===== config.mk =====
export PLATFORM = asap7
export DESIGN_NAME = fp_class_norm
export DESIGN_NICKNAME = d
export VERILOG_FILES = /design/src/rtl/fp_class_pkg.sv /design/src/rtl/fp_class_decode.sv /design/src/rtl/fp_class_norm.sv
export SDC_FILE = /design/constraint.sdc
export NUM_CORES = 1
export LEC_CHECK = 0
export BUFFER_PORTS_ARGS = -buffer_cell BUFx4_ASAP7_75t_R
export CAP_MARGIN = 0
export CORE_MARGIN = 1
export CORE_UTILIZATION = 59
export CORNER = TC
export DETAILED_ROUTE_END_ITERATION = 7
export PLACE_DENSITY = 0.82
export SYNTH_ARGS = -nofsm -noshare
export SYNTH_HDL_FRONTEND = slang
export SYNTH_SLANG_ARGS = --single-unit

===== constraint.sdc =====
# times in ps, capacitances in fF
create_clock -name clk -period 540 [get_ports clk]
set_input_delay 108 -clock clk [delete_from_list [all_inputs] [get_ports clk]]
set_output_delay 108 -clock clk [all_outputs]
set_load 1 [all_outputs]

===== src/rtl/fp_class_pkg.sv =====
// Shared constants, FSM state type and parameter helpers for the FP
// classifier / normaliser.
package fp_class_pkg;

  localparam int CLS_W    = 6;
  localparam int CLS_SNAN = 5;
  localparam int CLS_QNAN = 4;
  localparam int CLS_INF  = 3;
  localparam int CLS_ZERO = 2;
  localparam int CLS_SUB  = 1;
  localparam int CLS_NORM = 0;

  typedef enum logic [1:0] {
    ST_IDLE = 2'd0,
    ST_NORM = 2'd1,
    ST_DONE = 2'd2
  } fp_state_e;

  function automatic int fp_bias(input int exp_w);
    return (32'sd1 <<< (exp_w - 32'sd1)) - 32'sd1;
  endfunction

  function automatic int fp_steps(input int man_w);
    return $clog2(man_w + 32'sd1);
  endfunction

endpackage


===== src/rtl/fp_class_decode.sv =====
// Combinational field splitter and one-hot classifier; also produces the
// final exponent/significand for every class except subnormal.
module fp_class_decode
  import fp_class_pkg::*;
#(
  parameter int EXP_W = 5,
  parameter int MAN_W = 10
) (
  input  logic [EXP_W+MAN_W:0]  f_i,
  output logic                  sign_o,
  output logic [CLS_W-1:0]      class_o,
  output logic signed [EXP_W+1:0] exp_o,
  output logic [MAN_W:0]        sig_o,
  output logic                  is_sub_o
);

  localparam int XW = EXP_W + 2;
  localparam logic signed [XW-1:0] BIAS_X = XW'(fp_bias(EXP_W));

  logic [EXP_W-1:0] exp_f_s;
  logic [MAN_W-1:0] frac_s;
  logic             exp_ones_s;
  logic             exp_zero_s;
  logic             frac_zero_s;

  assign sign_o      = f_i[EXP_W+MAN_W];
  assign exp_f_s     = f_i[EXP_W+MAN_W-1 -: EXP_W];
  assign frac_s      = f_i[MAN_W-1:0];
  assign exp_ones_s  = &exp_f_s;
  assign exp_zero_s  = ~|exp_f_s;
  assign frac_zero_s = ~|frac_s;
  assign is_sub_o    = class_o[CLS_SUB];

  // One-hot class selection
  always_comb begin
    class_o = '0;
    if (exp_ones_s) begin
      if (frac_zero_s) begin
        class_o[CLS_INF] = 1'b1;
      end else if (frac_s[MAN_W-1]) begin
        class_o[CLS_QNAN] = 1'b1;
      end else begin
        class_o[CLS_SNAN] = 1'b1;
      end
    end else if (exp_zero_s) begin
      if (frac_zero_s) begin
        class_o[CLS_ZERO] = 1'b1;
      end else begin
        class_o[CLS_SUB] = 1'b1;
      end
    end else begin
      class_o[CLS_NORM] = 1'b1;
    end
  end

  // Normals get the bias removed and the hidden bit; everything else is raw
  always_comb begin
    exp_o = $signed({2'b00, exp_f_s});
    sig_o = {1'b0, frac_s};
    if (class_o[CLS_NORM]) begin
      exp_o = $signed({2'b00, exp_f_s}) - BIAS_X;
      sig_o = {1'b1, frac_s};
    end else begin
      exp_o = $signed({2'b00, exp_f_s});
      sig_o = {1'b0, frac_s};
    end
  end

endmodule


===== src/rtl/fp_class_norm.sv =====
// Classifies an IEEE-754-style operand and normalises subnormals with a
// log-step shifter, one power-of-two step per NORM cycle.
module fp_class_norm
  import fp_class_pkg::*;
#(
  parameter int EXP_W = 5,
  parameter int MAN_W = 10
) (
  input  logic                    clk,
  input  logic                    rst_n,
  input  logic                    in_valid,
  output logic                    in_ready,
  input  logic [EXP_W+MAN_W:0]    in_f,
  output logic                    out_valid,
  input  logic                    out_ready,
  output logic                    out_sign,
  output logic signed [EXP_W+1:0] out_exp,
  output logic [MAN_W:0]          out_sig,
  output logic [CLS_W-1:0]        out_class
);

  localparam int XW  = EXP_W + 2;
  localparam int SW  = MAN_W + 1;
  localparam int S   = fp_steps(MAN_W);
  localparam int STW = (S > 1) ? $clog2(S) : 1;
  localparam logic signed [XW-1:0] EMIN_X   = XW'(32'sd1 - fp_bias(EXP_W));
  localparam logic [STW-1:0]       STEP_TOP = STW'(S - 32'sd1);
  localparam logic [STW-1:0]       STEP_ONE = STW'(32'd1);

  fp_state_e state_q, state_d;

  logic                  dec_sign_s;
  logic [CLS_W-1:0]      dec_class_s;
  logic signed [XW-1:0]  dec_exp_s;
  logic [SW-1:0]         dec_sig_s;
  logic                  dec_is_sub_s;

  logic [SW-1:0]         work_sig_q, work_sig_d;
  logic [XW-1:0]         sa_q, sa_d;
  logic [STW-1:0]        step_q, step_d;
  logic                  work_sign_q, work_sign_d;

  logic                  sign_q, sign_d;
  logic signed [XW-1:0]  exp_q, exp_d;
  logic [SW-1:0]         sig_q, sig_d;
  logic [CLS_W-1:0]      class_q, class_d;

  logic [XW-1:0]         step_pow_s;
  logic [SW-1:0]         top_mask_s;
  logic                  top_zero_s;
  logic [SW-1:0]         shift_sig_s;
  logic [XW-1:0]         shift_sa_s;
  logic                  accept_s;

  fp_class_decode #(.EXP_W(EXP_W), .MAN_W(MAN_W)) u_decode (
    .f_i      (in_f),
    .sign_o   (dec_sign_s),
    .class_o  (dec_class_s),
    .exp_o    (dec_exp_s),
    .sig_o    (dec_sig_s),
    .is_sub_o (dec_is_sub_s)
  );

  assign in_ready  = (state_q == ST_IDLE) | ((state_q == ST_DONE) & out_ready);
  assign accept_s  = in_valid & in_ready;
  assign out_valid = (state_q == ST_DONE);
  assign out_sign  = sign_q;
  assign out_exp   = exp_q;
  assign out_sig   = sig_q;
  assign out_class = class_q;

  // Current normalisation step: shift by 2^step if the top 2^step bits are clear
  always_comb begin
    step_pow_s = {{(XW-1){1'b0}}, 1'b1} << step_q;
    top_mask_s = ~({SW{1'b1}} >> step_pow_s);
    top_zero_s = ((work_sig_q & top_mask_s) == '0);
    if (top_zero_s) begin
      shift_sig_s = work_sig_q << step_pow_s;
      shift_sa_s  = sa_q + step_pow_s;
    end else begin
      shift_sig_s = work_sig_q;
      shift_sa_s  = sa_q;
    end
  end

  // Next-state and datapath updates
  always_comb begin
    state_d     = state_q;
    work_sig_d  = work_sig_q;
    sa_d        = sa_q;
    step_d      = step_q;
    work_sign_d = work_sign_q;
    sign_d      = sign_q;
    exp_d       = exp_q;
    sig_d       = sig_q;
    class_d     = class_q;
    case (state_q)
      ST_IDLE, ST_DONE: begin
        if (accept_s) begin
          if (dec_is_sub_s) begin
            state_d     = ST_NORM;
            work_sig_d  = dec_sig_s;
            sa_d        = '0;
            step_d      = STEP_TOP;
            work_sign_d = dec_sign_s;
          end else begin
            state_d = ST_DONE;
            sign_d  = dec_sign_s;
            exp_d   = dec_exp_s;
            sig_d   = dec_sig_s;
            class_d = dec_class_s;
          end
        end else if ((state_q == ST_DONE) && out_ready) begin
          state_d = ST_IDLE;
        end else begin
          state_d = state_q;
        end
      end
      ST_NORM: begin
        work_sig_d = shift_sig_s;
        sa_d       = shift_sa_s;
        if (step_q == '0) begin
          state_d          = ST_DONE;
          sign_d           = work_sign_q;
          exp_d            = EMIN_X - $signed(shift_sa_s);
          sig_d            = shift_sig_s;
          class_d          = '0;
          class_d[CLS_SUB] = 1'b1;
        end else begin
          step_d = step_q - STEP_ONE;
        end
      end
      default: begin
        state_d = ST_IDLE;
      end
    endcase
  end

  // State and datapath registers
  always_ff @(posedge clk) begin
    if (!rst_n) begin
      state_q     <= ST_IDLE;
      work_sig_q  <= '0;
      sa_q        <= '0;
      step_q      <= '0;
      work_sign_q <= 1'b0;
      sign_q      <= 1'b0;
      exp_q       <= '0;
      sig_q       <= '0;
      class_q     <= '0;
    end else begin
      state_q     <= state_d;
      work_sig_q  <= work_sig_d;
      sa_q        <= sa_d;
      step_q      <= step_d;
      work_sign_q <= work_sign_d;
      sign_q      <= sign_d;
      exp_q       <= exp_d;
      sig_q       <= sig_d;
      class_q     <= class_d;
    end
  end

endmodule


Yosys cells after proc, flatten, opt, wreduce, memory -nomap -nowiden. Cells that the tools add are included.

Register bits: 48. Input port bits: 20. Output and inout bits: 27. Word-level logic and storage cells: 87.

Add/sub/neg operators: 4. Equal/unequal tests: 8. Shift operators: 3. Multiplexer cells: 44. Bitwise logic cells: 5. Reduce and logical (&&, ||, !) cells: 14.

Operators with widths (number): $mux W11 (7); $mux W7 (7); $pmux W11 S2 (2); $pmux W7 S2 (2); $mux W2 (9); $mux W6 (3); $pmux W6 S2 (1); $and A11 B11 Y11 (1); $logic_not A11 Y1 (1); $not A11 Y11 (1); $shl A11 B7 Y11 (1); $shr A11 B7 Y11 const A (1); $ne A2 B2 Y1 const B (5); $reduce_or A10 Y1 (1); $mux W1 (8); $pmux W2 S2 (2); $reduce_and A4 Y1 (2); $add A7 B7 Y7 (1); $shl A1 B2 Y7 const A (1); $sub A5 B7 Y7 const A (1); $mux W3 (2); $reduce_and A3 Y1 (2); $sub A5 B4 Y6 const B (1); $reduce_and A5 Y1 (1); other kinds (13) (15).

Logic depth before layout (Yosys ltp). Gate-level depths: netlist of run 1.

Word-level depth: 9. Depth in mapped cells: 11. Depth with buffers taken out: 9.

Hierarchy. A second synthesis of run 1 with hierarchy kept.

Cell total of the unflattened synthesis: 405. Area, all modules: 46.685 µm².

Modules (own cells, without submodules): fp_class_norm (instances 1, cells an instance 361, area an instance 42.690 µm², sequential area each 13.997 µm²); fp_class_decode (instances 1, cells an instance 44, area an instance 3.995 µm², sequential area each 0.000 µm²).

Worst setup path after synthesis of run 1. Ideal clock, no wire load.

Path type: register -> register. From: reg step_q[0]. To: reg exp_q[5], in the netlist out_exp[5]. Library setup time: 5.5 ps. Arrival time: 384.1 ps. Required time: 534.5 ps. Path slack: 150.4 ps. Stages on the path, launching flop included: 12. Path buffers: 3. Clock period less this slack: 389.6 ps. Cell sequence: DFFHQNx1 > BUFx4f > OR2x2 > BUFx2 > OA211x2 > FAx1 > OA221x2 > AO21x1 > AND4x2 > BUFx6f > OA221x2 > AO211x2.

Longest elaborated chain between the ends: 9. Elaborated cells on any way between the ends: 13. Classes of those cells: add/sub: 2; eq/ne: 1; shift: 2; mux: 3; bitwise: 2; reduce/logical: 3.

Ends and longest elaborated chain: start, declared (RTL line fp_class_norm.sv:40) `logic [STW-1:0] step_q, step_d;`; start signal, assigned (RTL line fp_class_norm.sv:155) `step_q <= step_d;`; $shl A1 B2 Y7 (RTL line fp_class_norm.sv:74) `step_pow_s = {{(XW-1){1'b0}}, 1'b1} << step_q;`; $shr A11 B7 Y11 (RTL line fp_class_norm.sv:75) `top_mask_s = ~({SW{1'b1}} >> step_pow_s);`; $not A11 Y11 (RTL line fp_class_norm.sv:75); $and A11 B11 Y11 (RTL line fp_class_norm.sv:76) `top_zero_s = ((work_sig_q & top_mask_s) == '0);`; $logic_not A11 Y1 (RTL line fp_class_norm.sv:76); $mux W7 (RTL line fp_class_norm.sv:77) `if (top_zero_s) begin`; $sub A5 B7 Y7 (RTL line fp_class_norm.sv:125) `exp_d = EMIN_X - $signed(shift_sa_s);`; $mux W7 (RTL line fp_class_norm.sv:122) `if (step_q == '0) begin`; $pmux W7 S2 (RTL line fp_class_norm.sv:97) `case (state_q)`; end signal, assigned (RTL line fp_class_norm.sv:158) `exp_q <= exp_d;`; end, declared (RTL line fp_class_norm.sv:44) `logic signed [XW-1:0] exp_q, exp_d;`.

Parallel ways exist; a longest one is shown, timed or not. The select of a mux whose other input is x is not followed. A chain may end at the register's enable or synchronous reset.

Final worst setup path of run 1.
From: reg step_q[0]. To: reg class_q[5], in the netlist out_class[5].

Longest elaborated chain between the ends: 3.

Ends and longest elaborated chain: $logic_not A2 Y1 (RTL line fp_class_norm.sv:122); $ne A2 B2 Y1 (no line); $reduce_and A4 Y1 (no line); end signal, assigned (RTL line fp_class_norm.sv:160) `class_q <= class_d;`; end, declared (RTL line fp_class_norm.sv:46) `logic [CLS_W-1:0] class_q, class_d;`.

No other way between the ends.

==> impl_results.md, run 1 <==
- Drc violations: 0
- Top_reg_cell synth: DFFHQNx1
- Maximum vdd drop: 1.37 mV
- Bufs on Longest Clock Path: 2
- Post-synth cell types: 36
- Largest net degree at the start of global routing: 44
- Most common cell after layout, fill and taps aside: INVx1
- Leakage: 52.6 nW
- Root Buffer: BUFx2
- Share of cells above drive strength 1: 43.3%
- Inserted Clock Buffers: 5
- DR WL M4: 89 um
- Routed via count: 3,647
- Setup Skew: about 5.5 ps
- Core Util, Final: 66.5%
- Logic pwr share: a little over a fifth
- Status: finished clean
- Die W: about 11 um
- Post-CTS resize count: 0
- Post-synthesis sequential area ratio: 28.7%
- Syn nets: 422
- Area post-placement: between 50 and 60 um^2
- M2 wire length: 394 um
- Clock power share: 22.9%
- Total wire length: 979 um
- Placer Congestion: 0.529
- DR vias/cell: 7.43
- Dpl ws: 93.8 ps
- Dominant cell type by area after synthesis: DFFHQNx1
- FP Rows: 33
- # fillers: 452
- #FFs+latches synth: 48
- HP Class: reg -> reg
- Vias in the first global route: roughly 3,300
- Endpoints failing hold: 0
- Overall track demand over capacity in global routing: 9.82%
- Hold WS: about 64 ps
- Worst setup path start: step_q[0]
- Power Internal: 143 uW
- Worst Tran Pin Value: 160 ps
- Final Cell Area: 53.4 um^2
- Largest fanout on the critical path: 19
- Final worst slack: 119 ps
- Synth top area cells: DFFHQNx1 (29%), OA211x2 (8.9%), OA21x2 (5.9%), INVx1 (4.5%), AND3x1 (4.3%)
- Ports: 47
- Min-Delay Path Depth: 1
- Crit path DAT: about 470 ps
- CP Launch Type: flip-flop
- Final period utilization: 78.0%
- H-tree Lvls: 2
- Worst slew margin: 49.9%
- RSZ-0062 raised after global routing: false
- Post-detail-place hpwl: between 700 and 800 um
- Finished Layout Cells: 491
- Post-Syn Area per Cell: ~0.12 um^2
- Die area: roughly 120 um^2
- Routed M3 length: 471 um
- Mapped Cells: approximately 400
- Area grow syn2layout: 9.64%
- Die height: 11.1 um
- Hold path startpoint: out_exp[6]
- CTS tree: built
- Post-CTS Repair Setup Buffers: 0
- Core area: 80.4 um^2
- Switch Pwr: 56.3 uW
- Avg WL per Cell: 1.99 um
- Slew Limit Fails: 0
- Antenna diodes: 0
- First-pass GRT wire length: 1580 um
- R2R Path Start: step_q[0]
- DRT Pass-1 Iters: 4
- DRT iter0 DRCs: 154
- Setup Viol. Count Final: 0
- Gr ovfl total: 0
- Overall Power: 200 uW
- Synthesized area: 48.7 um^2
- Initial Util: 60.6%
- Critical path type: reg -> reg
- Cell total after placement: 484
- Max Freq: 2370 MHz
- Clock Latency Late Sink: 57 ps
- Sw Share: 28.2%
- Fin crit period: 421 ps
- Worst setup EP type: flip-flop
- Pwr per Cell Area: between 3000 and 4000 mW/mm^2
- Most frequent cells in the layout: INVx1 (50), DFFHQNx1 (48), BUFx4 (46)
- Clock transition at path regs: around 44 ps
- Total of max-cap violations: 0
- YS warnings: 1
- Share of the synthesized area in the top cell type: 28.7%
- Routed Antenna Nets: 0
- CP required: 586 ps
- CTS Hold Buffers Added: 0
- Async S/R FF share, synth: 0%
- Buffers on Ports: 46
- Nets: about 450
- Sink Count: between 40 and 50
- R2R cell count: 6
- Reg power frac: 56.1%
- Final setup TNS: 0 ps
[kinds of logic (layout without fill, tap and decap cells)]
group           Yosys count  in the layout  synth area share, %
flops                    48             48                 28.7
xor+xnor                 10             10                 3.29
simple gates            135            135                 25.6
fa+ha+maj                 1              1                0.419
buf+inv                  83            107                 10.2
compound gates          124            124                 31.8
[power by group through the flow]
stage / sequential [mW] / clock (mW) / combinational [mW]
floorplan: 0.116 / 0 / 0.0297
global placement: 0.117 / 0 / 0.0416
detailed placement: 0.117 / 0 / 0.0419
CTS: 0.112 / 0.0458 / 0.0420
global route: 0.112 / 0.0487 / 0.0439
finish: 0.112 / 0.0457 / 0.0419
[per-layer routing]
metal  global-route usage (%)  vias up  part of all wire [%]
M4                       1.87       30                   9.1
M5                       2.05        0                   2.3
M1                          -     1434                     -
M2                       24.2     1976                    40
M3                       19.4      207                    48
M6                          0        0                     0
M7                          0        -                     0
[worst paths after layout]
check	end	slack [ps]
min	out_exp[6]	64
max	out_class[5]	119
max reg2reg	out_class[5]	119
min reg2reg	out_exp[6]	64
[state kept, by name, indices dropped and copies added (netlist names)]
| register | flops |
|---|---|
| out_class | 6 |
| out_exp | 7 |
| out_sig | 11 |
| out_sign | 1 |
| sa_q | 7 |
| state_q | 2 |
| step_q | 2 |
| work_sig_q | 11 |
| work_sign_q | 1 |
[worst max-delay path, cell delays in order, from the launching register on]
cell and delay [ps]:
DFFHQNx1 88, BUFx3 49, INVx1 48, OR3x1 85, NAND2x2 70, AND4x1 41
OA21x2 22
[cell type report]
class / count / area [um^2] / share of cell area [%]
clock buffer: 5 / 0.365 / 0.683
clock inverter: 2 / 0.146 / 0.273
inverter: 50 / 2.19 / 4.10
multi-input combinational: 270 / 29.7 / 55.7
sequential: 48 / 14.0 / 26.2
tap: 66 / 1.92 / 3.60
timing repair buffer: 50 / 5.04 / 9.45
[cells in the mapped netlist, types with 3 or more instances]
master,count
INVx1,50
DFFHQNx1,48
OA211x2,37
OA21x2,28
BUFx2,25
AND3x1,24
AO21x1,24
NAND2x1,24
AND2x2,22
NOR2x1,21
OR2x2,13
OR3x1,11
XNOR2x2,9
AND4x1,7
OA31x2,7
OA221x2,6
AOI211x1,5
AOI21x1,5
OR4x1,5
AO221x1,4
BUFx6f,4
BUFx3,3
NOR3x1,3
Power figures use the tool's default switching activity.
==> inputs of run 2 (changes only) <==
Settings changed: CORE_UTILIZATION 59 to 53, PLACE_DENSITY 0.82 to 0.78.
Clock period 540 ps to 380 ps, I/O delays scaled along.
==> run 2 against run 1 <==
Against the previous run:
- hold slack got worse by 13 ps
- sequential power rose by 42%
- clock-buffer cell count did not move
- routed wire length rose by 4.2%
- clock skew fell by 0.14 ps
- fmax rose by 14%
- utilization fell by 5.7 points
- non-clock buffer count rose by 15
- critical path type unchanged
==> impl_results.md, run 2 (synthesis results as in run 1) <==
- Overall track demand over capacity in global routing: 9.21% (was 9.82%)
- Max Freq: 2710 MHz (was 2370 MHz)
- Largest fanout on the critical path: 6 (was 19)
- Pwr per Cell Area: 5200 mW/mm^2 (was 3740 mW/mm^2)
- Clock transition at path regs: 46 ps (was 44 ps)
- Status: finished clean (unchanged)
- CP required: 421 ps (was 586 ps)
- Post-detail-place hpwl: 754 um (was 729 um)
- Slew Limit Fails: 0 (unchanged)
- Root Buffer: BUFx2 (unchanged)
- Multi-input logic area: 29.7 um^2 (unchanged)
- Power Internal: 205 uW (was 143 uW)
- Routed Antenna Nets: 0 (unchanged)
- Maximum vdd drop: 1.75 mV (was 1.37 mV)
- Sink Count: 48 (unchanged)
- Most common cell after layout, fill and taps aside: INVx1 (unchanged)
- Core Util, Final: 60.8% (was 66.5%)
- Final period utilization: 97.1% (was 78.0%)
- Die height: 11.6 um (was 11.1 um)
- Routed via count: 3,788 (was 3,647)
- Buffers on Ports: 46 (unchanged)
- # fillers: 498 (was 452)
- Reg-to-reg slack, setup: 11 ps (was 119 ps)
- Fin crit period: 369 ps (was 421 ps)
- Clock power share: 22.8% (was 22.9%)
- CP Launch Type: flip-flop (unchanged)
- Hold path startpoint: in_f[15] (was out_exp[6])
- Setup Skew: 5.41 ps (was 5.54 ps)
- Ports: 47 (unchanged)
- DRT iter0 DRCs: 115 (was 154)
- Die area: 134 um^2 (was 123 um^2)
- Total wire length: 1020 um (was 979 um)
- Share of cells above drive strength 1: 45.2% (was 43.3%)
- CP endpoint: out_exp[6] (was out_class[5])
- Largest net degree at the start of global routing: 44 (unchanged)
- Die W: 11.6 um (was 11.1 um)
- Drc violations: 0 (unchanged)
- Crit path cell chain: OR2x2 -> OA211x2 -> FAx1 -> INVx1 -> OA221x2 -> XNOR2x2 -> OR4x1 -> OA21x2 -> AOI221x1 (was BUFx3 -> INVx1 -> OR3x1 -> NAND2x2 -> AND4x1 -> OA21x2)
- Worst Tran Pin Value: 96.0 ps (was 160 ps)
- Antenna diodes: 0 (unchanged)
- Core area: 90.3 um^2 (was 80.4 um^2)
- Critical path type: reg -> reg (unchanged)
- Slowest CP cell: DFFHQNx1 (unchanged)
- Switch Pwr: 80.6 uW (was 56.3 uW)
- Leakage: 55.6 nW (was 52.6 nW)
- Most frequent cells in the layout: INVx1 (50), DFFHQNx1 (48), BUFx4 (46) (unchanged)
- Sw Share: 28.2% (about the same)
- Critical Path Max Stage Delay: 72 ps (was 88 ps)
- Clock Latency Late Sink: 57 ps (about the same)
- Initial Util: 53.9% (was 60.6%)
- Endpoints failing hold: 0 (unchanged)
- Worst setup path start: step_q[0] (unchanged)
- Reg power frac: 55.8% (was 56.1%)
- Worst setup EP type: flip-flop (unchanged)
- Logic pwr share: 21.4% (was 21.0%)
- DRT Pass-1 Iters: 4 (unchanged)
- Vias in the first global route: 3,377 (was 3,327)
- H-tree Lvls: 2 (unchanged)
- First-pass GRT wire length: 1620 um (was 1580 um)
- Reg area: 14.0 um^2 (unchanged)
- Area grow syn2layout: 12.7% (was 9.64%)
- R2R cell count: 9 (was 6)
- Final setup TNS: 0 ps (unchanged)
- Worst r2r dst: out_exp[6] (was out_class[5])
- Bufs on Longest Clock Path: 2 (unchanged)
- Nets: 461 (was 446)
- Worst slew margin: 70.0% (was 49.9%)
- R2R Path Start: step_q[0] (unchanged)
- Crit path DAT: 410 ps (was 467 ps)
- FP Rows: 35 (was 33)
- CTS tree: built (unchanged)
- Setup Viol. Count Final: 0 (unchanged)
- Avg WL per Cell: 2.00 um (was 1.99 um)
- Inserted Clock Buffers: 5 (unchanged)
- Total of max-cap violations: 0 (unchanged)
- Gr ovfl total: 0 (unchanged)
- RSZ-0062 raised after global routing: false (unchanged)
- Placer Congestion: 0.548 (was 0.529)
- Post-CTS resize count: 0 (unchanged)
- DR vias/cell: 7.43 (about the same)
- HP Class: in -> reg (was reg -> reg)
## run 2: cell types whose count changed in the layout (fill, tap and decap cells not counted)
cell / before / now
BUFx3: 4 / 18
BUFx6f: 0 / 1
## run 2: metal layers
metal,GRT usage (%),routed length [um],vias up
M4,1.93,80,29
M5,1.75,23,0
M1,-,-,1464
M3,18.3,492,226
M7,0,0,-
M6,0,0,0
M2,22.8,424,2069
## run 2: how the worst min path moves through the flow
stage,slack (ps),to,cells past startpoint
final,51,work_sign_q,2
after floorplan,59,out_exp[6],1
after global routing,46,work_sign_q,2
after detailed placement,64,out_exp[6],1
after CTS,50,work_sign_q,2
after global placement,64,out_exp[6],1
## run 2: what timing repair did
item / 4_1_cts / 5_1_grt
setup buffers: 0 / 3
hold buffers: 0 / 0
setup endpoints to repair: 0 / 2
## run 2: critical path: cells and delay by family, from the launching register on
| family | cells | cell delay, ps |
|---|---|---|
| AO/OA/AOI/OAI | 4 | 110 |
| AND/OR/NAND/NOR | 2 | 78 |
| flip-flops | 1 | 72 |
| XOR/XNOR | 1 | 37 |
| adder cells (fa/ha/maj) | 1 | 36 |
| buffers and inverters | 1 | 18 |
## run 2: final cells by class
cell class              count  share of cell area [%]
repair buffers             65                    11.7
clock inverters             2                   0.266
clock buffers               5                   0.664
multi-input cells         270                    54.2
well taps                  70                    3.72
inverters                  50                    3.98
flip-flops and latches     48                    25.5
## run 2: power by group through the flow
stage / Combinational [mW] / Sequential [mW] / Clock [mW]
6_report: 0.0609 / 0.159 / 0.0651
4_1_cts: 0.0609 / 0.159 / 0.0655
2_1_floorplan: 0.0422 / 0.165 / 0
5_1_grt: 0.0638 / 0.160 / 0.0703
3_3_place_gp: 0.0604 / 0.166 / 0
3_5_place_dp: 0.0607 / 0.166 / 0
## run 2: metrics by stage
step	setup slack [ps]	hold slack [ps]	std cells	instance area, um^2	total power, mW
after global routing	0.710	46.3	510	54.9	0.294
after CTS	11.9	50.3	507	54.6	0.286
after global placement	16.6	63.9	500	54.1	0.226
after detailed placement	14.1	64.2	500	54.1	0.227
after floorplan	2.62	59.0	401	48.8	0.207
final	11.1	50.7	510	54.9	0.285
==> inputs of run 3 (changes only) <==
Clock period 380 ps to 330 ps, I/O delays scaled along.
==> run 3 against run 2 <==
Against the previous run:
- the flow now finishes with violations (setup timing)
- routed wire length grew 5.7%
- total power grew 41%
- final cell count grew 5.7%
- via count grew 3.5%
- flip-flop and latch count is the same
- design area grew 6.7%
- clock-buffer cell count grew 3
- register-to-register slack lost 41 ps
- clock power grew 120%
- clock skew shrank 0.060 ps
- first-iteration DRC count grew 6.1%
- largest cell class unchanged
- highest routed layer unchanged
==> impl_results.md, run 3 (synthesis results as in run 1) <==
- Total wire length: 1080 um (was 1020 um)
- Fin crit period: 360 ps (was 369 ps)
- DRT iter0 DRCs: 122 (was 115)
- R2R cell count: 8 (was 9)
- H-tree Lvls: 2 (unchanged)
- Endpoints failing hold: 0 (unchanged)
- Die height: 11.6 um (unchanged)
- R2R Path Start: step_q[0] (unchanged)
- Setup Viol. Count Final: 16 (was 0)
- Crit path DAT: 403 ps (was 410 ps)
- HP Class: in -> reg (unchanged)
- CP Launch Type: flip-flop (unchanged)
- Avg WL per Cell: 2.00 um (unchanged)
- Setup Skew: 5.35 ps (was 5.41 ps)
- Routed via count: 3,921 (was 3,788)
- Failing checks: setup timing
- Status: finished with violations (was finished clean)
- Slew Limit Fails: 0 (unchanged)
- Worst slew margin: 69.4% (was 70.0%)
- Final worst slack: -29.6 ps (was 11.1 ps)
- Buffers on Ports: 46 (unchanged)
- First-pass GRT wire length: 1750 um (was 1620 um)
- RSZ-0062 raised after global routing: true (was false)
- CP delay by family, top: compound AO/OA/AOI/OAI gates (unchanged)
- Most common cell after layout, fill and taps aside: INVx1 (unchanged)
- Bufs on Longest Clock Path: 2 (unchanged)
- Leakage: 62.7 nW (was 55.6 nW)
- Crit path cell chain: BUFx5 -> OA211x2 -> BUFx3 -> OA221x2 -> XOR2x2 -> OR4x1 -> OA21x2 -> AOI221x1 (was OR2x2 -> OA211x2 -> FAx1 -> INVx1 -> OA221x2 -> XNOR2x2 -> OR4x1 -> OA21x2 -> AOI221x1)
- Core area: 90.3 um^2 (unchanged)
- Placer Congestion: 0.557 (was 0.548)
- Overall track demand over capacity in global routing: 9.89% (was 9.21%)
- Clock transition at path regs: 49 ps (was 46 ps)
- Antenna diodes: 0 (unchanged)
- Critical Path Max Stage Delay: 69 ps (was 72 ps)
- Crit path buffers/inverters: 2 (was 1)
- DR vias/cell: 7.27 (was 7.43)
- Vias in the first global route: 3,621 (was 3,377)
- Max Freq: 2780 MHz (was 2710 MHz)
- Die W: 11.6 um (unchanged)
- Sink Count: 48 (unchanged)
- FP Rows: 35 (unchanged)
- Area grow syn2layout: 20.3% (was 12.7%)
- Pwr per Cell Area: 6870 mW/mm^2 (was 5200 mW/mm^2)
- Maximum vdd drop: 2.44 mV (was 1.75 mV)
- Critical path type: reg -> reg (unchanged)
- CTS tree: built (unchanged)
- Largest net degree at the start of global routing: 44 (unchanged)
- Dpl ws: -22.8 ps (was 14.1 ps)
- Share of cells above drive strength 1: 48.8% (was 45.2%)
- Slowest CP cell: DFFHQNx1 (unchanged)
- CP required: 374 ps (was 421 ps)
- Worst hold endpoint: work_sign_q (unchanged)
- Largest fanout on the critical path: 24 (was 6)
- Final period utilization: 109% (was 97.1%)
- Reg-to-reg slack, setup: -30 ps (was 11 ps)
- Min-Delay Path Depth: 2 (unchanged)
- Ports: 47 (unchanged)
- Clock Latency Late Sink: 58 ps (was 57 ps)
- Root Buffer: BUFx2 (unchanged)
- # fillers: 489 (was 498)
- DRT Pass-1 Iters: 4 (unchanged)
- Nets: 489 (was 461)
- Hold path startpoint: in_f[15] (unchanged)
- Initial Util: 53.9% (unchanged)
- Routed Antenna Nets: 0 (unchanged)
- Total of max-cap violations: 0 (unchanged)
- Die area: 134 um^2 (unchanged)
- Worst r2r dst: out_exp[6] (unchanged)
- Worst Tran Pin Value: 97.8 ps (was 96.0 ps)
- Worst setup EP type: flip-flop (unchanged)
- Drc violations: 0 (unchanged)
- Final setup TNS: -215 ps (was 0 ps)
- Inserted Clock Buffers: 5 (unchanged)
- Post-detail-place hpwl: 805 um (was 754 um)
- Most frequent cells in the layout: INVx1 (50), DFFHQNx1 (48), BUFx4 (46) (unchanged)
- Gr ovfl total: 0 (unchanged)
[run 3: changes by cell type in the layout (fill, tap and decap cells not counted), moves of 2 or more]
cell / delta
BUFx6f: +6
INVx3: -2
BUFx3: +21
BUFx24: +2
[run 3: per-layer routing]
| metal | routed length [um] | global-route usage (%) | share of wire [%] | up-vias |
|---|---|---|---|---|
| M7 | 0 | 0 | 0 | - |
| M6 | 0 | 0 | 0 | 0 |
| M5 | 30 | 2.16 | 2.8 | 0 |
| M4 | 116 | 2.47 | 11 | 26 |
| M3 | 531 | 20.6 | 49 | 268 |
| M2 | 400 | 22.7 | 37 | 2106 |
| M1 | - | - | - | 1521 |
[run 3: where the power goes]
part	leakage (nW)	internal (mW)	total, mW	switching, mW
logic	50.1	0.0438	0.0772	0.0333
clock network	1.91	0.0809	0.142	0.0611
registers	10.7	0.179	0.183	0.00404
[run 3: how the worst max path moves through the flow]
| stage | startpoint | to | slack [ps] | depth (start not counted) |
|---|---|---|---|---|
| global placement | step_q[0] | out_exp[4] | -15 | 7 |
| global route | step_q[1] | out_exp[6] | -36 | 9 |
| CTS | step_q[0] | out_exp[6] | -23 | 9 |
| floorplan | step_q[1] | out_exp[5] | -47 | 11 |
| finish | step_q[0] | out_exp[6] | -30 | 8 |
| detailed placement | step_q[0] | out_exp[5] | -23 | 9 |
[run 3: cell type report]
class / instances / area, um^2 / share of cell area (%)
multi-input cells: 270 / 29.8 / 50.8
flip-flops and latches: 48 / 14.0 / 23.9
repair buffers: 93 / 9.24 / 15.8
inverters: 50 / 2.19 / 3.73
well taps: 70 / 2.04 / 3.48
clock buffers: 8 / 1.36 / 2.31
[run 3: metrics by stage]
step	instance area [um^2]	power [mW]	cells	utilization, %	hold slack (ps)
2_1_floorplan	48.8	0.239	401	-	59.0
6_report	58.6	0.402	539	64.9	38.4
5_1_grt	58.6	0.412	539	64.9	35.0
3_3_place_gp	56.9	0.268	528	63.0	63.1
3_5_place_dp	56.9	0.268	528	63.0	62.8
4_1_cts	58.5	0.404	538	64.8	37.9
[run 3: timing repair]
item | CTS | global route
setup buffers | 2 | 1
gates resized for setup | 2 | 0
setup endpoints to repair | 14 | 21
pin swaps | 6 | 0
hold buffers | 0 | 0
